**config.mk**
```make
export PLATFORM = asap7
export DESIGN_NAME = pc_stack_unit_flat
export DESIGN_NICKNAME = d
export VERILOG_FILES = /design/src/rtl/pc_stack_if.sv /design/src/rtl/pc_stack_unit.sv /design/src/flat_wrapper.sv
export SDC_FILE = /design/constraint.sdc
export NUM_CORES = 1
export LEC_CHECK = 0
export CAP_MARGIN = 20
export CORE_MARGIN = 1
export CORE_UTILIZATION = 64
export CORNER = BC
export CTS_CLUSTER_DIAMETER = 40
export DETAILED_ROUTE_END_ITERATION = 10
export DONT_BUFFER_PORTS = 1
export PLACE_DENSITY_LB_ADDON = 0.15
export SLEW_MARGIN = 20
export SYNTH_ARGS = -nofsm -noshare
export SYNTH_HDL_FRONTEND = slang
export SYNTH_SLANG_ARGS = --single-unit
```
**constraint.sdc**
```tcl
# times in ps, capacitances in fF
create_clock -name clk -period 340 [get_ports clk]
set_input_delay 17 -clock clk [delete_from_list [all_inputs] [get_ports clk]]
set_output_delay 17 -clock clk [all_outputs]
set_load 1 [all_outputs]
```
**src/rtl/pc_stack_if.sv**
```systemverilog
// pc_stack_if: command/status bundle between the control unit and pc_stack_unit.
//
// Commands (control unit -> pc_stack_unit):
//   write_pc   commit the next PC this cycle (one pulse per instruction)
//   branch     PC source: 00 pc+1, 01 imm_target, 10 imm_target if cond_flag, 11 reg_target
//   ret        with write_pc: load PC from the stack top (RET)
//   push       with write_pc: push pc+1 (CALL); without write_pc: push push_data (PUSH)
//   pop        without write_pc: move the stack top into pop_data (POP)
//   imm_target, reg_target, cond_flag, push_data  operands for the above
// Status (pc_stack_unit -> control unit / instruction memory):
//   pc, pop_data, stack_count, stack_empty, stack_full, overflow, underflow
//
// The RET command is carried on "ret" because "return" is a reserved word.
interface pc_stack_if #(
   parameter int PC_WIDTH    = 32,
   parameter int STACK_DEPTH = 8
) ();
   localparam int CNT_W = $clog2(STACK_DEPTH) + 1;

   logic                write_pc;
   logic [1:0]          branch;
   logic                ret;
   logic                push;
   logic                pop;
   logic [PC_WIDTH-1:0] imm_target;
   logic [PC_WIDTH-1:0] reg_target;
   logic                cond_flag;
   logic [PC_WIDTH-1:0] push_data;

   logic [PC_WIDTH-1:0] pc;
   logic [PC_WIDTH-1:0] pop_data;
   logic [CNT_W-1:0]    stack_count;
   logic                stack_empty;
   logic                stack_full;
   logic                overflow;
   logic                underflow;

   modport master (
      output write_pc, branch, ret, push, pop,
             imm_target, reg_target, cond_flag, push_data,
      input  pc, pop_data, stack_count, stack_empty, stack_full,
             overflow, underflow
   );

   modport slave (
      input  write_pc, branch, ret, push, pop,
             imm_target, reg_target, cond_flag, push_data,
      output pc, pop_data, stack_count, stack_empty, stack_full,
             overflow, underflow
   );
endinterface

```
**src/rtl/pc_stack_unit.sv**
```systemverilog
// pc_stack_unit: architectural PC plus a hardware return/data LIFO.
//
// Ports:
//   clk    core clock, all state updates on the rising edge
//   reset  synchronous, active-high; overrides every command in its cycle
//   bus    pc_stack_if.slave -- commands in, PC/stack status out
//
// At most one stack operation happens per cycle. Precedence:
//   write_pc=1: ret pops into pc (push ignored), else push is a CALL of pc+1;
//               pop is ignored.
//   write_pc=0: pop wins over push.
// Push on a full stack / pop on an empty stack leave the stack untouched and
// set the sticky overflow / underflow flags, which only reset clears.
module pc_stack_unit #(
   parameter int                  PC_WIDTH    = 32,
   parameter int                  STACK_DEPTH = 8,
   parameter logic [PC_WIDTH-1:0] RESET_PC    = '0
) (
   input logic        clk,
   input logic        reset,
   pc_stack_if.slave  bus
);
   localparam int PTR_W = $clog2(STACK_DEPTH);
   localparam int CNT_W = PTR_W + 1;

   logic [PC_WIDTH-1:0] stack_mem [STACK_DEPTH];
   logic [PC_WIDTH-1:0] pc_q;
   logic [PC_WIDTH-1:0] pop_data_q;
   logic [CNT_W-1:0]    count_q;
   logic                overflow_q;
   logic                underflow_q;

   logic                is_empty;
   logic                is_full;
   logic [PC_WIDTH-1:0] pc_inc;
   logic [PC_WIDTH-1:0] top;
   logic                do_ret;
   logic                do_call;
   logic                do_push;
   logic                do_pop;
   logic                push_req;
   logic                pop_req;
   logic                push_ok;
   logic                pop_ok;
   logic [PC_WIDTH-1:0] push_word;
   logic [PC_WIDTH-1:0] pc_next;

   assign is_empty = (count_q == '0);
   assign is_full  = (count_q == CNT_W'(STACK_DEPTH));
   assign pc_inc   = pc_q + 1'b1;   // wraps modulo 2^PC_WIDTH
   // Top entry sits one below the count; only meaningful when non-empty.
   assign top      = stack_mem[PTR_W'(count_q - 1'b1)];

   // Decode the single stack operation allowed this cycle.
   assign do_ret   = bus.write_pc & bus.ret;
   assign do_call  = bus.write_pc & bus.push & ~bus.ret;
   assign do_pop   = ~bus.write_pc & bus.pop;
   assign do_push  = ~bus.write_pc & bus.push & ~bus.pop;
   assign push_req = do_call | do_push;
   assign pop_req  = do_ret | do_pop;
   assign push_ok  = push_req & ~is_full;
   assign pop_ok   = pop_req & ~is_empty;
   assign push_word = do_call ? pc_inc : bus.push_data;

   // NOTE: every always_comb output gets a default first so no path leaves it
   // unassigned, which would otherwise infer a latch.
   always_comb begin
      pc_next = pc_inc;
      if (bus.ret) begin
         // RET on an empty stack falls through to pc+1.
         if (!is_empty) pc_next = top;
      end else begin
         case (bus.branch)
            2'b01:   pc_next = bus.imm_target;
            2'b10:   pc_next = bus.cond_flag ? bus.imm_target : pc_inc;
            2'b11:   pc_next = bus.reg_target;
            default: pc_next = pc_inc;
         endcase
      end
   end

   // NOTE: the stack storage has no reset -- its contents are don't-care after
   // reset, and count_q alone decides which entries are valid.
   always_ff @(posedge clk) begin
      if (!reset && push_ok) stack_mem[count_q[PTR_W-1:0]] <= push_word;
   end

   // NOTE: sequential state uses non-blocking assignments so every register
   // samples the pre-edge values, independent of statement order.
   always_ff @(posedge clk) begin
      if (reset) begin
         pc_q        <= RESET_PC;
         pop_data_q  <= '0;
         count_q     <= '0;
         overflow_q  <= 1'b0;
         underflow_q <= 1'b0;
      end else begin
         if (bus.write_pc) pc_q <= pc_next;
         if (do_pop && !is_empty) pop_data_q <= top;
         if (push_ok)      count_q <= count_q + 1'b1;
         else if (pop_ok)  count_q <= count_q - 1'b1;
         if (push_req && is_full)  overflow_q  <= 1'b1;
         if (pop_req && is_empty)  underflow_q <= 1'b1;
      end
   end

   assign bus.pc          = pc_q;
   assign bus.pop_data    = pop_data_q;
   assign bus.stack_count = count_q;
   assign bus.stack_empty = is_empty;
   assign bus.stack_full  = is_full;
   assign bus.overflow    = overflow_q;
   assign bus.underflow   = underflow_q;
endmodule

```
**src/flat_wrapper.sv**
```systemverilog
// flat-port wrapper written by rule: the top's interface ports become plain ports
module pc_stack_unit_flat 
#(
   parameter int                  PC_WIDTH    = 32,
   parameter int                  STACK_DEPTH = 8,
   parameter logic [PC_WIDTH-1:0] RESET_PC    = '0
)
  (clk, reset, bus_write_pc, bus_branch, bus_ret, bus_push, bus_pop, bus_imm_target, bus_reg_target, bus_cond_flag, bus_push_data, bus_pc, bus_pop_data, bus_stack_count, bus_stack_empty, bus_stack_full, bus_overflow, bus_underflow);
  pc_stack_if #(.PC_WIDTH(PC_WIDTH), .STACK_DEPTH(STACK_DEPTH)) bus_i ();
  input logic clk;
  input logic reset;
  input wire logic [$bits(bus_i.write_pc)-1:0] bus_write_pc;
  input wire logic [$bits(bus_i.branch)-1:0] bus_branch;
  input wire logic [$bits(bus_i.ret)-1:0] bus_ret;
  input wire logic [$bits(bus_i.push)-1:0] bus_push;
  input wire logic [$bits(bus_i.pop)-1:0] bus_pop;
  input wire logic [$bits(bus_i.imm_target)-1:0] bus_imm_target;
  input wire logic [$bits(bus_i.reg_target)-1:0] bus_reg_target;
  input wire logic [$bits(bus_i.cond_flag)-1:0] bus_cond_flag;
  input wire logic [$bits(bus_i.push_data)-1:0] bus_push_data;
  output wire logic [$bits(bus_i.pc)-1:0] bus_pc;
  output wire logic [$bits(bus_i.pop_data)-1:0] bus_pop_data;
  output wire logic [$bits(bus_i.stack_count)-1:0] bus_stack_count;
  output wire logic [$bits(bus_i.stack_empty)-1:0] bus_stack_empty;
  output wire logic [$bits(bus_i.stack_full)-1:0] bus_stack_full;
  output wire logic [$bits(bus_i.overflow)-1:0] bus_overflow;
  output wire logic [$bits(bus_i.underflow)-1:0] bus_underflow;
  assign bus_i.write_pc = bus_write_pc;
  assign bus_i.branch = bus_branch;
  assign bus_i.ret = bus_ret;
  assign bus_i.push = bus_push;
  assign bus_i.pop = bus_pop;
  assign bus_i.imm_target = bus_imm_target;
  assign bus_i.reg_target = bus_reg_target;
  assign bus_i.cond_flag = bus_cond_flag;
  assign bus_i.push_data = bus_push_data;
  assign bus_pc = bus_i.pc;
  assign bus_pop_data = bus_i.pop_data;
  assign bus_stack_count = bus_i.stack_count;
  assign bus_stack_empty = bus_i.stack_empty;
  assign bus_stack_full = bus_i.stack_full;
  assign bus_overflow = bus_i.overflow;
  assign bus_underflow = bus_i.underflow;
  pc_stack_unit #(.PC_WIDTH(PC_WIDTH), .STACK_DEPTH(STACK_DEPTH), .RESET_PC(RESET_PC)) u_core (.clk(clk), .reset(reset), .bus(bus_i));
endmodule
```
**asap7_excerpts/config.mk**
```make
# From asap7/config.mk (excerpt)
# A value set with ?= is a default, which the design's own settings replace.
export DONT_USE_CELLS          = *x1p*_ASAP7* *xp*_ASAP7*
export DONT_USE_CELLS          += SDF* ICG*
export IO_PLACER_H             ?= M4
export IO_PLACER_V             ?= M5
export MIN_ROUTING_LAYER       ?= M2
export MIN_CLK_ROUTING_LAYER   ?= M4
export MAX_ROUTING_LAYER       ?= M7
```
**asap7_excerpts/tech.lef**
```lef
# From asap7/lef/asap7_tech_1x_201209.lef (excerpt)
LAYER M1
  TYPE ROUTING ;
  DIRECTION VERTICAL ;
  PITCH 0.036 ;
  WIDTH 0.018 ;
END M1
LAYER M2
  TYPE ROUTING ;
  DIRECTION HORIZONTAL ;
  WIDTH 0.018 ;
  PITCH 0.045 0.036 ;
END M2
LAYER M3
  TYPE ROUTING ;
  DIRECTION VERTICAL ;
  PITCH 0.036 ;
  WIDTH 0.018 ;
END M3
LAYER M4
  TYPE ROUTING ;
  DIRECTION HORIZONTAL ;
  PITCH 0.048 ;
  WIDTH 0.024 ;
END M4
LAYER M5
  TYPE ROUTING ;
  DIRECTION VERTICAL ;
  PITCH 0.048 ;
  WIDTH 0.024 ;
END M5
LAYER M6
  TYPE ROUTING ;
  DIRECTION HORIZONTAL ;
  PITCH 0.064 ;
  WIDTH 0.032 ;
END M6
LAYER M7
  TYPE ROUTING ;
  DIRECTION VERTICAL ;
  PITCH 0.064 ;
  WIDTH 0.032 ;
  TYPE ROUTING ;
  DIRECTION VERTICAL ;
END M7
# From asap7/lef/asap7sc7p5t_28_R_1x_220121a.lef (excerpt)
SITE asap7sc7p5t
  CLASS CORE ;
  SIZE 0.054 BY 0.270 ;
END asap7sc7p5t
```
**asap7_excerpts/setRC.tcl**
```tcl
# From asap7/setRC.tcl (excerpt)
# kohm/um and fF/um, for estimates until the routed wires are extracted.
set_layer_rc -layer M2 -resistance 4.62311E-02 -capacitance 1.84542E-01
set_layer_rc -layer M3 -resistance 3.63251E-02 -capacitance 1.53955E-01
set_layer_rc -layer M4 -resistance 2.03083E-02 -capacitance 1.89434E-01
set_layer_rc -layer M5 -resistance 1.93005E-02 -capacitance 1.71593E-01
set_layer_rc -layer M6 -resistance 1.18619E-02 -capacitance 1.76146E-01
set_layer_rc -layer M7 -resistance 1.25311E-02 -capacitance 1.47030E-01
set_wire_rc -signal -resistance 3.23151E-02 -capacitance 1.73323E-01
set_wire_rc -clock -resistance 5.13971E-02 -capacitance 1.44549E-01
```
**asap7_excerpts/cells.lib**
```liberty
/* Excerpt of the cell library that the flow read, with its values unchanged. Cells: for some kinds
   of gate, the type with the most total area after synthesis of the first run. Some cells of the
   worst setup path after synthesis of the first run are included. Some of that path's arcs have
   their delay table, with only the index points near the path's slews and loads. Where several
   tables fit an arc's edges, the slowest sets its delay; tables that set no delay on this path are
   left out. Units and nominal conditions, the same in each file, are given once. Everything else is
   left out. */
/* asap7/lib/NLDM/asap7sc7p5t_AO_RVT_FF_nldm_211120.lib.gz */
library (asap7sc7p5t_AO_RVT_FF_nldm_211120) {
  delay_model : table_lookup;
  capacitive_load_unit (1,ff);
  leakage_power_unit : "1pW";
  time_unit : "1ps";
  voltage_unit : "1V";
  input_threshold_pct_fall : 50;
  input_threshold_pct_rise : 50;
  nom_temperature : 0;
  nom_voltage : 0.77;
  output_threshold_pct_fall : 50;
  output_threshold_pct_rise : 50;
  slew_lower_threshold_pct_fall : 10;
  slew_lower_threshold_pct_rise : 10;
  slew_upper_threshold_pct_fall : 90;
  slew_upper_threshold_pct_rise : 90;
  operating_conditions (PVT_0P77V_0C) {
    process : 1;
    temperature : 0;
    voltage : 0.77;
  }
  cell (AOI21x1_ASAP7_75t_R) {
    area : 0.11664;
    leakage_power () {
      value : 80.7926;
    }
    pin (Y) {
      direction : output;
      function : "(!A1 * !B) + (!A2 * !B)";
    }
    pin (A1) {
      direction : input;
      capacitance : 1.23979;
    }
    pin (A2) {
      direction : input;
      capacitance : 1.08977;
    }
    pin (B) {
      direction : input;
      capacitance : 1.24162;
    }
  }
}
/* asap7/lib/NLDM/asap7sc7p5t_INVBUF_RVT_FF_nldm_220122.lib.gz */
library (asap7sc7p5t_INVBUF_RVT_FF_nldm_211120) {
  lu_table_template (delay_template_7x7_x1) {
    variable_1 : input_net_transition;
    variable_2 : total_output_net_capacitance;
  }
  cell (BUFx6f_ASAP7_75t_R) {
    area : 0.1458;
    pin (Y) {
      direction : output;
      function : "A";
      timing () {
        related_pin : "A";
        timing_sense : positive_unate;
        timing_type : combinational;
        cell_fall (delay_template_7x7_x1) {
          index_1 ("10, 20");
          index_2 ("5.76, 11.52, 23.04");
          values ( \
            "14.9841, 17.745, 22.5971", \
            "18.0847, 20.795, 25.6444" \
          );
        }
      }
    }
    pin (A) {
      direction : input;
      capacitance : 1.33316;
    }
  }
}
/* asap7/lib/NLDM/asap7sc7p5t_OA_RVT_FF_nldm_211120.lib.gz */
library (asap7sc7p5t_OA_RVT_FF_nldm_211120) {
  lu_table_template (delay_template_7x7_x1) {
    variable_1 : input_net_transition;
    variable_2 : total_output_net_capacitance;
  }
  cell (OA21x2_ASAP7_75t_R) {
    area : 0.10206;
    pin (Y) {
      direction : output;
      function : "(A1 * B) + (A2 * B)";
      timing () {
        related_pin : "A2";
        timing_sense : positive_unate;
        timing_type : combinational;
        cell_fall (delay_template_7x7_x1) {
          index_1 ("5, 10, 20");
          index_2 ("1.44, 2.88");
          values ( \
            "16.8908, 19.3758", \
            "18.2879, 20.7219", \
            "21.2878, 23.7336" \
          );
        }
      }
    }
    pin (A1) {
      direction : input;
      capacitance : 0.618357;
    }
    pin (A2) {
      direction : input;
      capacitance : 0.64849;
    }
    pin (B) {
      direction : input;
      capacitance : 0.636321;
    }
  }
}
/* asap7/lib/NLDM/asap7sc7p5t_SIMPLE_RVT_FF_nldm_211120.lib.gz */
library (asap7sc7p5t_SIMPLE_RVT_FF_nldm_250407) {
  lu_table_template (delay_template_7x7) {
    variable_1 : input_net_transition;
    variable_2 : total_output_net_capacitance;
  }
  cell (AND2x2_ASAP7_75t_R) {
    area : 0.08748;
    cell_leakage_power : 91.3895;
    leakage_power () {
      value : 91.3895;
    }
    pin (Y) {
      direction : output;
      function : "(A * B)";
    }
    pin (A) {
      direction : input;
      capacitance : 0.565527;
    }
    pin (B) {
      direction : input;
      capacitance : 0.577011;
    }
  }
  cell (NAND2x1_ASAP7_75t_R) {
    area : 0.08748;
    pin (Y) {
      direction : output;
      function : "(!A) + (!B)";
      timing () {
        related_pin : "A";
        timing_sense : negative_unate;
        timing_type : combinational;
        cell_rise (delay_template_7x7) {
          index_1 ("5, 10, 20, 40");
          index_2 ("0.72, 1.44");
          values ( \
            "7.75494, 9.7572", \
            "9.39398, 11.4082", \
            "12.2943, 14.6909", \
            "16.4925, 19.5726" \
          );
        }
      }
    }
    pin (A) {
      direction : input;
      capacitance : 1.07898;
    }
    pin (B) {
      direction : input;
      capacitance : 1.08055;
    }
  }
  cell (NOR3x1_ASAP7_75t_R) {
    area : 0.16038;
    pin (Y) {
      direction : output;
      function : "(!A * !B * !C)";
      timing () {
        related_pin : "C";
        timing_sense : negative_unate;
        timing_type : combinational;
        cell_rise (delay_template_7x7) {
          index_1 ("20, 40, 80");
          index_2 ("2.88, 5.76, 11.52, 23.04");
          values ( \
            "17.5203, 25.0658, 40.0496, 69.9097", \
            "20.1755, 28.3482, 43.5199, 73.4265", \
            "23.6946, 32.9777, 49.6062, 80.0709" \
          );
        }
      }
    }
    pin (A) {
      direction : input;
      capacitance : 1.43523;
    }
    pin (B) {
      direction : input;
      capacitance : 1.39649;
    }
    pin (C) {
      direction : input;
      capacitance : 1.3572;
    }
  }
  cell (OR4x2_ASAP7_75t_R) {
    area : 0.11664;
    pin (Y) {
      direction : output;
      function : "(A) + (B) + (C) + (D)";
      timing () {
        related_pin : "B";
        timing_sense : positive_unate;
        timing_type : combinational;
        cell_fall (delay_template_7x7) {
          index_1 ("10, 20, 40");
          index_2 ("2.88, 5.76");
          values ( \
            "34.1029, 39.3493", \
            "36.2135, 41.4584", \
            "40.6596, 45.8911" \
          );
        }
      }
    }
    pin (A) {
      direction : input;
      capacitance : 0.656953;
    }
    pin (B) {
      direction : input;
      capacitance : 0.61397;
    }
    pin (C) {
      direction : input;
      capacitance : 0.611683;
    }
    pin (D) {
      direction : input;
      capacitance : 0.629715;
    }
  }
  cell (XNOR2x2_ASAP7_75t_R) {
    area : 0.16038;
    pin (Y) {
      direction : output;
      function : "(A * B) + (!A * !B)";
      timing () {
        related_pin : "B";
        timing_sense : negative_unate;
        timing_type : combinational;
        when : "!A";
        cell_fall (delay_template_7x7) {
          index_1 ("40, 80, 160");
          index_2 ("1.44, 2.88");
          values ( \
            "30.3133, 32.8804", \
            "34.0129, 36.5606", \
            "38.8308, 41.4018" \
          );
        }
      }
    }
    pin (A) {
      direction : input;
      capacitance : 1.08224;
    }
    pin (B) {
      direction : input;
      capacitance : 1.01434;
    }
  }
}
/* asap7/lib/NLDM/asap7sc7p5t_SEQ_RVT_FF_nldm_220123.lib */
library (asap7sc7p5t_SEQ_RVT_FF_nldm_220123) {
  lu_table_template (delay_template_7x7) {
    variable_1 : input_net_transition;
    variable_2 : total_output_net_capacitance;
  }
  cell (DFFHQNx1_ASAP7_75t_R) {
    area : 0.2916;
    leakage_power () {
      value : 150.698;
    }
    pin (QN) {
      direction : output;
      function : "IQN";
      timing () {
        related_pin : "CLK";
        timing_sense : non_unate;
        timing_type : rising_edge;
        cell_fall (delay_template_7x7) {
          index_1 ("5, 10");
          index_2 ("0.72, 1.44, 2.88");
          values ( \
            "32.221, 35.789, 41.5655", \
            "33.746, 37.3171, 43.095" \
          );
        }
      }
    }
    pin (CLK) {
      direction : input;
      capacitance : 0.52201;
    }
    pin (D) {
      direction : input;
      capacitance : 0.62135;
    }
    ff (IQN,IQNN) {
      clocked_on : "CLK";
      next_state : "!D";
    }
  }
}
```
---- Cells and area after synthesis of the first run, for the excerpt's cell types ----
cells by type
  cell              count  total area (um2)
  DFFHQNx1          326    95.062
  AND2x2            248    21.695
  AOI21x1           175    20.412
  OA21x2            164    16.738
  NAND2x1           172    15.047
  XNOR2x2           17     2.726
  NOR3x1            4      0.642
  BUFx6f            2      0.292
  OR4x2             1      0.117
  other types (37)  801    76.341
  all cells         1910   249.070

---- Worst setup path after synthesis of the first run, arc by arc ----
Ideal clock, no wire load.
start of the path
  kind .................................... flip-flop to flip-flop
  launch clock arrival .................... 0.0 ps
arc by arc
  cell      pins     edge in and out  input slew (ps)  fanout  output load (fF)  cell delay (ps)  arrival at the output (ps)
  DFFHQNx1  CLK->QN  rise->fall       0.0              1       1.33              33.7             33.7
  BUFx6f    A->Y     fall->fall       16.7             8       5.92              17.1             50.8
  OR4x1     A->Y     fall->fall       8.7              1       0.69              22.4             73.2
  BUFx3     A->Y     fall->fall       10.1             8       5.66              18.1             91.3
  OR4x2     B->Y     fall->fall       12.6             5       5.08              38.7             129.9
  NOR3x1    C->Y     fall->rise       21.6             6       5.87              25.6             155.5
  XNOR2x2   B->Y     rise->fall       40.4             2       1.87              31.1             186.7
  OA21x2    A2->Y    fall->fall       10.2             1       0.69              17.1             203.7
  BUFx3     A->Y     fall->fall       6.4              8       5.93              17.1             220.9
  NAND2x1   A->Y     fall->rise       13.0             1       0.64              10.0             230.9
  OA21x2    B->Y     rise->rise       12.2             1       0.62              16.1             247.0
at the end point
  data arrival time ....................... 247.0 ps
  data required time ...................... 324.9 ps
  setup slack ............................. 78.0 ps

==> results of run 1 <==
==> routing by layer <==
| metal | share of wire, % | vias up | wire [um] | track usage, % |
|---|---|---|---|---|
| M7 | 0 | - | 0 | 0 |
| M5 | 2.8 | 4 | 179 | 3.14 |
| M6 | 0.048 | 0 | 3 | 0 |
| M2 | 35 | 10339 | 2190 | 36.4 |
| M1 | - | 6937 | - | - |
| M3 | 47 | 1605 | 2980 | 31.3 |
| M4 | 15 | 181 | 947 | 4.90 |
==> tightest hold or removal path, stage by stage <==
cell,delay [ps]
BUFx2_ASAP7_75t_R,11
BUFx2_ASAP7_75t_R,13
AOI22x1_ASAP7_75t_R,7
BUFx2_ASAP7_75t_R,19
NAND2x1_ASAP7_75t_R,7
OA21x2_ASAP7_75t_R,12
==> worst min-delay path by stage <==
stage                                    to  slack, ps  depth (start not counted)               start
finish              u_core.stack_mem[1][17]          3                          6   bus_push_data[17]
global placement          u_core.bus.pc[23]         15                          1               reset
CTS                 u_core.stack_mem[6][28]        0.3                          4   bus_push_data[28]
detailed placement        u_core.bus.pc[23]         15                          1               reset
floorplan               u_core.bus.overflow         31                          2            bus_push
global route              u_core.bus.pc[20]        0.2                          5  bus_imm_target[20]
==> flip-flops by register name, indices dropped and copies added (netlist names) <==
| name | flops |
|---|---|
| u_core.bus.overflow | 1 |
| u_core.bus.pc | 32 |
| u_core.bus.pop_data | 32 |
| u_core.bus.stack_count | 4 |
| u_core.bus.underflow | 1 |
| u_core.stack_mem | 256 |
==> cell type report <==
| cell class | count | area share [%] |
|---|---|---|
| repair buffers | 256 | 7.29 |
| inverters | 121 | 1.96 |
| clock buffers | 61 | 3.41 |
| clock inverters | 2 | 0.0540 |
| well taps | 144 | 1.55 |
| multi-input cells | 1305 | 50.5 |
| flip-flops and latches | 326 | 35.2 |
==> power by group through the flow <==
stage	clock network, mW	registers, mW	logic [mW]
global placement	0	2.84	2.54
detailed placement	0	2.85	2.57
finish	1.20	2.80	2.70
CTS	1.19	2.80	2.68
global route	1.24	2.83	2.80
floorplan	0	2.79	2.30
==> synth_stat cells, drive strengths merged <==
cell type,instances,area [um^2]
BUF,158,12.2
AND3,27,2.38
AOI22,4,0.583
OA211,69,8.05
AO21,127,11.1
OAI22,10,1.46
AND4,5,0.510
NAND3,1,0.160
DFFHQN,326,95.1
OR3,29,2.60
AOI21,175,20.4
AOI211,11,1.92
NOR3,5,0.933
OA21,164,16.7
OR2,25,2.19
OAI21,17,1.98
AND2,250,22.0
AO211,1,0.233
AO222,10,1.75
OA31,1,0.219
AO221,22,3.21
AOI221,1,0.204
AO32,19,2.22
NAND2,172,15.0
XNOR2,17,2.73
XOR2,1,0.160
INV,121,5.29
OR5,1,0.117
AO22,11,1.44
OR4,22,2.26
OA33,1,0.146
AND5,1,0.117
NOR2,53,4.64
AO33,2,0.292
OA222,45,7.87
OA22,6,0.875
==> logic make-up (layout without fill, tap and decap cells) <==
group	Yosys count	count (layout)
AO/OA/AOI/OAI	696	696
XOR/XNOR	18	18
buffers and inverters	279	440
flip-flops	326	326
AND/OR/NAND/NOR	591	591
==> repair_timing <==
action                                 CTS  global route
endpoints found under the hold margin  292            10
setup buffers                            0             0
hold buffers                           206             4
setup endpoints to repair                0             0
==> metrics by stage <==
stage | cells | power, mW
floorplan | 1910 | 5.10
global placement | 1942 | 5.38
detailed placement | 1942 | 5.41
CTS | 2211 | 6.67
global route | 2215 | 6.87
finish | 2215 | 6.69
==> key figures, run 1 <==
Run status
  • Result of the run: finished, final reports clean

Clock network
  • Clock slew seen by the registers of the worst setup and hold paths: 12 ps
  • Worst-skew pair later-pin latency: 74 ps
  • TritonCTS buffer count: 38
  • Buffer levels on the longest clock path: 3
  • Library cell used as clock root buffer: BUFx4_ASAP7_75t_R
  • CTS tree: built
  • Clock Sinks: 326
  • Post-cts gate resize count: 0
  • H-tree levels: 2

Finish
  • Area taken by flip-flops and latches: 95.1 um^2
  • Antenna Diode Count: 0
  • Final core utilization: 70.7%
  • Layout Cell Area excl Fill: 270 um^2
  • Final-layout fill cell count: 1959
  • Final #Nets: 2153
  • Growth of design area from synthesis to finish: 8.48%
  • Most common cell after layout, fill and taps aside: DFFHQNx1_ASAP7_75t_R
  • Area of the multi-input gates: 137 um^2
  • Fraction of layout instances using a drive strength above 1: 44.5%
  • Commonest non-fill, non-tap cells in the layout: 325 x DFFHQNx1_ASAP7_75t_R, 248 x AND2x2_ASAP7_75t_R, 220 x BUFx2_ASAP7_75t_R

Placement
  • Placed Area: 246 um^2
  • Count of input and output buffers: 0
  • Placement Setup Slack: 49.5 ps
  • Half-perimeter wire length of the detailed placement result: 4180 um
  • Placer Congestion: 0.638

Logic synthesis
  • Post-synthesis compound-gate area fraction: 32.4%
  • Syn avg cell area: 0.130 um^2
  • Post-synthesis net count: 2015
  • Number of different library cells in the post-synthesis netlist: 46
  • Warnings from Yosys: 1
  • Share of the yosys chip area belonging to registers: 38.2%
  • Largest family of logic cells by synthesized area: compound AO/OA/AOI/OAI gates
  • Adder-cell share of the synthesized area: 0%
  • Number of cells produced by synthesis: 1910
  • Syn Std Cell Area: 249 um^2
  • Area fraction in and, or, nand and nor cells after synthesis: 21.2%
  • Post-synthesis register bit count: 326
  • Area share of xor/xnor cells in the synthesized design: 1.16%

Setup path
  • Stages on the worst setup path: 10
  • Worst Path Class, Setup: reg2reg
  • Largest delay contributor family on the critical path: simple AND/OR/NAND/NOR gates
  • Peak fanout along the critical path: 14
  • Worst reg2reg endpoint: u_core.stack_mem[7][17]
  • Worst setup path startpoint: u_core.bus.pc[1]
  • Sum of buffers and inverters on the critical path: 3
  • Number of cells traversed by the worst register-to-register path: 10
  • Critical path capture point type: register
  • Series of cell instances along the critical path: OR4x1 -> OR4x1 -> OR4x1 -> NAND2x1 -> AOI22x1 -> BUFx2 -> NAND2x1 -> BUFx2 -> OA21x2 -> BUFx2
  • Worst EP arrival: 387 ps
  • Critical Path End: u_core.stack_mem[7][17]
  • Master of the slowest instance on the critical path: OR4x1_ASAP7_75t_R
  • Critical register-to-register path startpoint: u_core.bus.pc[1]
  • Setup slack, reg-to-reg: 17 ps
  • Startpoint Class: register
  • Worst EP required: 404 ps
  • Maximum cell stage delay along the critical path: 63 ps

Floorplanning
  • Effective utilization at floorplan: 65.2%
  • Die outline width: 21.7 um
  • Floorplan core area: 382 um^2
  • Total Die Area: 472 um^2
  • Die Y: 21.7 um
  • Number of cell rows: 72
  • Top Ports: 177

STA
  • Largest clock skew in the final design: 5.76 ps
  • Worst slew slack as a fraction of its limit: 60.5%
  • Setup Total Neg Slack: 0 ps
  • Number of hold violations in the final report: 0
  • Shortest period the worst path allows: 323 ps
  • Least-Margin Pin Slew: 127 ps
  • Setup repair after global routing missed its margin: no
  • Final worst path period share: 95.1%
  • Worst-case hold slack: 3.31 ps
  • Number of pins with negative max-slew slack in the final report: 0
  • Minimum setup slack in the final design: 16.8 ps
  • Final setup violating endpoints: 0
  • Maximum clock rate: 3090 MHz

Global route
  • Maximum number of pins on one net before global-route repair: 68
  • Number of global-route vias before repair: 16943
  • Overall global routing resource usage: 15.5%
  • Remaining Overflow, GRT: 0
  • First-pass GRT wire length: 9420 um

Routing
  • Number of nets with antenna violations after routing: 0
  • Detailed Route Iter0 Violations: 553
  • Router iterations before antenna repair: 5
  • Vias per Instance: 8.61
  • Remaining routing DRC violations: 0
  • Drt wl/cell: 2.84 um
  • Number of vias in the routed layout: 19066
  • Total wire length after detailed routing: 6300 um

Pwr
  • Power density cells: 24800 mW/mm^2
  • Leakage component of the power: 177 nW
  • Portion of total power attributed to combinational logic: 40.3%
  • Cell internal power dissipation: 4.48 mW
  • Seq pwr share: 41.8%
  • Clock Power Share: 17.9%
  • Sw frac: 33.1%
  • Switching component of the power: 2.22 mW
  • Maximum vdd drop: 0.00771 V

Run
  • Max capacitance violation total: 0

Hold path
  • Class of the tightest hold or removal check: in2reg
Power figures use the tool's default switching activity.
==> run 2, diff against run 1 <==
REMOVE_ABC_BUFFERS = 1   (was default)
==> run 2 against run 1 <==
Design area up 1.3%. Worst hold slack worse by 1.4 ps. Core utilization up 0.92 points. Clock power barely moved. Critical endpoint is now u_core.bus.pc[13]. Sequential share of layout area decreased by 0.45 points. Highest routed layer is now M7. Cell count increased by 1.8%. Combinational power grew 1%. Die area did not move. Clock-buffer cell count up 4. Global-route usage is 1.6 points higher.
==> key figures, run 2 (synthesis gave the netlist of run 1 again) <==
STA
  • Worst-case hold slack: 1.91 ps (-1.40 ps)
  • Setup repair after global routing missed its margin: no
  • Least-Margin Pin Slew: 150 ps (+23.9 ps)
  • Largest clock skew in the final design: 5.91 ps (+0.158 ps)
  • Final worst path period share: 97.7% (+2.6 points)
  • Number of hold violations in the final report: 0 (unchanged)
  • Worst slew slack as a fraction of its limit: 53.0% (-7.5 points)
  • Shortest period the worst path allows: 332 ps (+8.81 ps)
  • Maximum clock rate: 3010 MHz (-2.7%)
  • Final setup violating endpoints: 0 (unchanged)
  • Number of pins with negative max-slew slack in the final report: 0 (unchanged)

Global route
  • Top Usage Layer GRT: M2
  • Global routing usage on M3: 34.2% (+2.9 points)
  • Maximum number of pins on one net before global-route repair: 67 (-1.5%)
  • Overall global routing resource usage: 17.2% (+1.6 points)
  • First-pass GRT wire length: 10100 um (+7.6%)
  • Remaining Overflow, GRT: 0 (unchanged)
  • GR Util M2: 37.4% (+0.98 points)
  • Grt M4 use: 6.13% (+1.2 points)
  • Number of global-route vias before repair: 17802 (+5.1%)

Placement
  • Half-perimeter wire length of the detailed placement result: 4390 um (+4.9%)
  • Placer Congestion: 0.616 (-3.5%)
  • Count of input and output buffers: 0 (unchanged)

Setup path
  • Sum of buffers and inverters on the critical path: 4 (+1)
  • Critical path capture point type: register
  • Worst EP arrival: 397 ps (+11 ps)
  • Critical register-to-register path startpoint: u_core.bus.pc[1]
  • Master of the slowest instance on the critical path: OR4x2_ASAP7_75t_R
  • Worst reg2reg endpoint: u_core.bus.pc[13]
  • Worst Path Class, Setup: reg2reg
  • Setup slack, reg-to-reg: 8 ps (-9 ps)
  • Series of cell instances along the critical path: OR4x1 -> OR4x2 -> OR2x2 -> AO21x1 -> OA211x2 -> BUFx2 -> OA33x2 -> BUFx2 -> AOI21x1 -> BUFx2 -> BUFx2
  • Largest delay contributor family on the critical path: simple AND/OR/NAND/NOR gates
  • Maximum cell stage delay along the critical path: 56 ps (-8 ps)
  • Worst EP required: 405 ps (+2 ps)
  • Most common cell on crit path: BUFx2_ASAP7_75t_R
  • Startpoint Class: register
  • Number of cells traversed by the worst register-to-register path: 11 (+1)
  • Peak fanout along the critical path: 14 (unchanged)

Finish
  • Number of flip-flops under the largest register name: 256 (unchanged)
  • Final-layout fill cell count: 1921 (-1.9%)
  • Growth of design area from synthesis to finish: 9.88%
  • Antenna Diode Count: 0 (unchanged)
  • Commonest non-fill, non-tap cells in the layout: 325 x DFFHQNx1_ASAP7_75t_R, 255 x BUFx2_ASAP7_75t_R, 248 x AND2x2_ASAP7_75t_R
  • Final core utilization: 71.6% (+0.92 points)
  • Fraction of layout instances using a drive strength above 1: 45.6% (+1.1 points)
  • Most common cell after layout, fill and taps aside: DFFHQNx1_ASAP7_75t_R
  • Final #Nets: 2190 (+1.7%)

Pwr
  • Seq pwr share: 41.4% (-0.4 points)
  • Maximum vdd drop: 0.0126 V (+64%)
  • Total Power Consumption: 6.76 mW (+0.96%)
  • Sw frac: 33.3% (+0.18 points)
  • Power density cells: 24700 mW/mm^2 (-0.33%)
  • Clock Power Share: 18.0% (about the same)
  • Cell internal power dissipation: 4.51 mW (+0.69%)
  • Portion of total power attributed to combinational logic: 40.6% (+0.3 points)
  • Leakage component of the power: 181 nW (+2.0%)
  • Switching component of the power: 2.25 mW (+1.5%)

Routing
  • Total wire length after detailed routing: 6910 um (+9.7%)
  • Detailed Route Iter0 Violations: 368 (-33%)
  • Wire length on M4: 1110 um (+17%)
  • Drt wl/cell: 3.06 um (+7.7%)
  • Router iterations before antenna repair: 6 (+1)
  • Vias per Instance: 8.82 (+2.4%)
  • Routed M2 length: 2140 um (-2.4%)
  • Number of vias in the routed layout: 19885 (+4.3%)
  • Number of nets with antenna violations after routing: 0 (unchanged)
  • Remaining routing DRC violations: 0 (unchanged)
  • M3 wirelength from detailed routing: 3260 um (+9.5%)

Floorplanning
  • Effective utilization at floorplan: 65.2% (unchanged)
  • Die Y: 21.7 um (unchanged)
  • Number of cell rows: 72 (unchanged)
  • Die outline width: 21.7 um (unchanged)
  • Floorplan core area: 382 um^2 (unchanged)
  • Total Die Area: 472 um^2 (unchanged)
  • Top Ports: 177 (unchanged)

Clock network
  • Library cell used as clock root buffer: BUFx4_ASAP7_75t_R
  • TritonCTS buffer count: 39 (+2.6%)
  • Clock slew seen by the registers of the worst setup and hold paths: 12 ps (about the same)
  • Setup fix buffers added after clock tree synthesis: 0 (unchanged)
  • H-tree levels: 2 (unchanged)
  • Clock Sinks: 326 (unchanged)
  • CTS tree: built
  • Worst-skew pair later-pin latency: 75 ps (+2 ps)
  • Buffer levels on the longest clock path: 3 (unchanged)

Hold path
  • Number of stages on the worst hold path: 6 (unchanged)
  • Worst-case hold path end point: u_core.stack_mem[1][8]
  • Beginning of the worst hold path: bus_push_data[8]
  • Class of the tightest hold or removal check: in2reg

Run status
  • Result of the run: finished, final reports clean

Run
  • Max capacitance violation total: 0 (unchanged)
## run 2: cell types whose count changed in the layout (fill, tap and decap cells not counted), sizes merged
cell and change:
BUF +40
## run 2: worst max path at each step
| stage | slack, ps | end | from | cells after the start |
|---|---|---|---|---|
| floorplan | -343 | u_core.stack_mem[2][30] | u_core.bus.stack_count[1] | 5 |
| global placement | 52 | u_core.stack_mem[7][18] | u_core.bus.pc[16] | 7 |
| detailed placement | 51 | u_core.stack_mem[1][17] | u_core.bus.pc[1] | 7 |
| CTS | 5 | u_core.bus.pc[13] | u_core.bus.pc[1] | 11 |
| global route | 4 | u_core.bus.pc[13] | u_core.bus.pc[1] | 11 |
| finish | 8 | u_core.bus.pc[13] | u_core.bus.pc[1] | 11 |
## run 2: cell type report
| class | instances | area [um^2] | area share, % |
|---|---|---|---|
| well taps | 144 | 4.20 | 1.53 |
| clock inverters | 2 | 0.146 | 0.0533 |
| repair buffers | 292 | 22.9 | 8.38 |
| clock buffers | 65 | 9.43 | 3.45 |
| flip-flops and latches | 326 | 95.1 | 34.7 |
| multi-input cells | 1305 | 137 | 49.9 |
| inverters | 121 | 5.31 | 1.94 |
## run 2: per-stage QoR
| stage | setup TNS (ps) | area (um^2) | setup WS, ps | std cells |
|---|---|---|---|---|
| after floorplan | -64026 | 237 | -343 | 1752 |
| after global placement | 0 | 246 | 52.2 | 1945 |
| after detailed placement | 0 | 246 | 50.8 | 1945 |
| after CTS | 0 | 273 | 5.45 | 2250 |
| after global routing | 0 | 274 | 4.10 | 2255 |
| final | 0 | 274 | 7.96 | 2255 |
## run 2: worst reg2reg max path, stage by stage (launching register included)
cell and delay (ps):
DFFHQNx1_ASAP7_75t_R 49, OR4x1_ASAP7_75t_R 50, OR4x2_ASAP7_75t_R 58, OR2x2_ASAP7_75t_R 27
AO21x1_ASAP7_75t_R 20, OA211x2_ASAP7_75t_R 25, BUFx2_ASAP7_75t_R 14, OA33x2_ASAP7_75t_R 28
BUFx2_ASAP7_75t_R 15, AOI21x1_ASAP7_75t_R 8, BUFx2_ASAP7_75t_R 16, BUFx2_ASAP7_75t_R 12
## run 2: repair_timing
action,4_1_cts,5_1_grt
gates resized for setup,0,1
hold endpoints to repair,293,7
setup endpoints to repair,0,1
hold buffers,238,5
## run 2: metal layers
metal,vias to the layer above,share of wire [%]
M1,7013,-
M4,331,16
M5,4,5.7
M6,2,0
M2,10549,31
M7,-,0.014
M3,1986,47
## run 2: power groups by stage
stage	Sequential, mW	Combinational, mW	Clock (mW)
3_5_place_dp	2.84	2.57	0
2_1_floorplan	2.88	2.16	0
3_3_place_gp	2.84	2.55	0
4_1_cts	2.79	2.70	1.21
6_report	2.80	2.74	1.22
5_1_grt	2.82	2.83	1.26
==> run 3, diff against run 2 <==
clock period = 370 ps   (was 340 ps; I/O delays follow)
==> run 3 against run 2 <==
Register-to-register slack improved by 22 ps. Largest power group unchanged. Sequential share of layout area rose by 0.16 points. Clock power shrank 6%. Power down 7.8%. Via count down 0.66%. Design area down 0.45%. Die area unchanged. Worst hold slack improved by 1.6 ps. Sequential power decreased by 7.9%. Clock skew fell by 0.80 ps. Critical endpoint unchanged. Critical path depth decreased by 1. Clock-buffer cell count rose by 3.
==> key figures, run 3 (synthesis gave the netlist of run 1 again) <==
Clock network
  • TritonCTS buffer count: 39 (unchanged)
  • Clock slew seen by the registers of the worst setup and hold paths: 13 ps (about the same)
  • Library cell used as clock root buffer: BUFx4_ASAP7_75t_R
  • CTS tree: built
  • Clock Sinks: 326 (unchanged)
  • Count of hold-fix buffers inserted at cts: 224 (-5.9%)
  • H-tree levels: 2 (unchanged)
  • Post-cts gate resize count: 0 (unchanged)
  • Worst-skew pair later-pin latency: 75 ps (about the same)
  • Setup fix buffers added after clock tree synthesis: 0 (unchanged)
  • Buffer levels on the longest clock path: 3 (unchanged)

Floorplanning
  • Number of cell rows: 72 (unchanged)
  • Die outline width: 21.7 um (unchanged)
  • Top Ports: 177 (unchanged)
  • Die Y: 21.7 um (unchanged)
  • Floorplan core area: 382 um^2 (unchanged)
  • Total Die Area: 472 um^2 (unchanged)
  • Effective utilization at floorplan: 65.2% (unchanged)

Run status
  • Result of the run: finished, final reports clean

Routing
  • Total wire length after detailed routing: 6940 um (+0.48%)
  • Number of vias in the routed layout: 19753 (-0.66%)
  • Number of nets with antenna violations after routing: 0 (unchanged)
  • Detailed Route Iter0 Violations: 481 (+31%)
  • Wire length on M4: 1100 um (-0.45%)
  • Router iterations before antenna repair: 4 (-2)
  • Vias per Instance: 8.82 (about the same)
  • M3 wirelength from detailed routing: 3280 um (+0.61%)
  • Routed M2 length: 2150 um (+0.89%)
  • Remaining routing DRC violations: 0 (unchanged)
  • Drt wl/cell: 3.10 um (+1.2%)

Global route
  • First-pass GRT wire length: 10200 um (+0.37%)
  • Maximum number of pins on one net before global-route repair: 59 (-12%)
  • Number of global-route vias before repair: 17693 (-0.61%)
  • Remaining Overflow, GRT: 0 (unchanged)
  • Overall global routing resource usage: 17.2% (+0.071 points)

Pwr
  • Total Power Consumption: 6.23 mW (-7.8%)
  • Leakage component of the power: 179 nW (-0.85%)
  • Maximum vdd drop: 0.00813 V (-36%)
  • Power density cells: 22900 mW/mm^2 (-7.4%)

Hold path
  • Number of stages on the worst hold path: 6 (unchanged)
  • Worst-case hold path end point: u_core.stack_mem[3][20]
  • Class of the tightest hold or removal check: in2reg
  • Beginning of the worst hold path: bus_push_data[20]

Setup path
  • Worst reg2reg endpoint: u_core.bus.pc[13]
  • Critical register-to-register path startpoint: u_core.bus.pc[0]
  • Worst EP arrival: 406 ps (+9 ps)
  • Critical path capture point type: register
  • Worst Path Class, Setup: reg2reg
  • Number of cells traversed by the worst register-to-register path: 10 (-1)
  • Worst EP required: 436 ps (+31 ps)
  • Peak fanout along the critical path: 14 (unchanged)
  • Setup slack, reg-to-reg: 30 ps (+22 ps)
  • Startpoint Class: register

STA
  • Maximum clock rate: 2940 MHz (-2.4%)
  • Number of hold violations in the final report: 0 (unchanged)
  • Number of pins with negative max-slew slack in the final report: 0 (unchanged)
  • Shortest period the worst path allows: 340 ps (+8.06 ps)
  • Setup repair after global routing missed its margin: no
  • Least-Margin Pin Slew: 160 ps (+10.1 ps)
  • Final worst path period share: 91.9% (-5.7 points)
  • Worst slew slack as a fraction of its limit: 49.9% (-3.1 points)
  • Final setup violating endpoints: 0 (unchanged)
  • Largest clock skew in the final design: 5.11 ps (-0.804 ps)
  • Worst-case hold slack: 3.56 ps (+1.64 ps)

Finish
  • Commonest non-fill, non-tap cells in the layout: 325 x DFFHQNx1_ASAP7_75t_R, 248 x AND2x2_ASAP7_75t_R, 246 x BUFx2_ASAP7_75t_R
  • Fraction of layout instances using a drive strength above 1: 45.1% (-0.44 points)
  • Antenna Diode Count: 0 (unchanged)
  • Growth of design area from synthesis to finish: 9.38%
  • Number of flip-flops under the largest register name: 256 (unchanged)
  • Most common cell after layout, fill and taps aside: DFFHQNx1_ASAP7_75t_R
  • Final #Nets: 2173 (-0.78%)
  • Final-layout fill cell count: 1983 (+3.2%)

Run
  • Max capacitance violation total: 0 (unchanged)

Placement
  • Half-perimeter wire length of the detailed placement result: 4410 um (+0.44%)
  • Placer Congestion: 0.617 (+0.23%)
  • Count of input and output buffers: 0 (unchanged)
[run 3: cell count changes in the layout (fill, tap and decap cells not counted), sizes merged]
cell,delta
BUF,-14
INV,-1
[run 3: layer usage]
metal,vias to the layer above,track usage (%),part of all wire (%)
M1,6981,-,-
M2,10450,37.7,31
M3,1943,34.6,47
M4,365,5.71,16
M5,11,6.29,5.6
M6,3,0.0132,0.10
M7,-,0.0119,0.029
[run 3: critical path, stage by stage, from the launching register on]
cell                  delay (ps)
DFFHQNx1_ASAP7_75t_R          56
OR4x1_ASAP7_75t_R             51
OR4x1_ASAP7_75t_R             64
OR2x2_ASAP7_75t_R             29
AO21x1_ASAP7_75t_R            21
OA211x2_ASAP7_75t_R           25
OA33x2_ASAP7_75t_R            29
BUFx2_ASAP7_75t_R             14
BUFx2_ASAP7_75t_R             13
AOI21x1_ASAP7_75t_R            8
BUFx2_ASAP7_75t_R             16
[run 3: final cells by class]
type	count	area [um^2]	area share, %
Clock buffer	68	9.89	3.63
Clock inverter	1	0.0729	0.0268
Inverter	121	5.31	1.95
Multi-Input combinational cell	1305	137	50.1
Sequential cell	326	95.1	34.9
Tap cell	144	4.20	1.54
Timing Repair Buffer	275	21.3	7.83
[run 3: power breakdown]
group	leakage, nW	internal (mW)	total (mW)	switching (mW)
clock	8.31	0.657	1.15	0.495
combinational	124	1.29	2.50	1.21
sequential	46.6	2.21	2.58	0.363
[run 3: metrics by stage]
stage | TNS (ps) | instances | cell area (um^2) | utilization (%) | setup WS (ps)
detailed placement | 0 | 1940 | 246 | 64.3 | 70.7
CTS | 0 | 2233 | 272 | 71.2 | 38.9
finish | 0 | 2240 | 272 | 71.3 | 29.9
global placement | 0 | 1940 | 246 | 64.3 | 74.3
global route | 0 | 2240 | 272 | 71.3 | 25.8
floorplan | -54219 | 1752 | 237 | - | -313
[run 3: worst max-delay path by stage]
stage	end	cells past startpoint	start	slack, ps
finish	u_core.bus.pc[13]	10	u_core.bus.pc[0]	30
global placement	u_core.stack_mem[6][17]	7	u_core.bus.pc[0]	74
floorplan	u_core.stack_mem[2][30]	5	u_core.bus.stack_count[1]	-313
detailed placement	u_core.stack_mem[6][17]	7	u_core.bus.pc[0]	71
global route	u_core.bus.pc[13]	10	u_core.bus.pc[0]	26
CTS	u_core.bus.pc[13]	10	u_core.bus.pc[0]	39
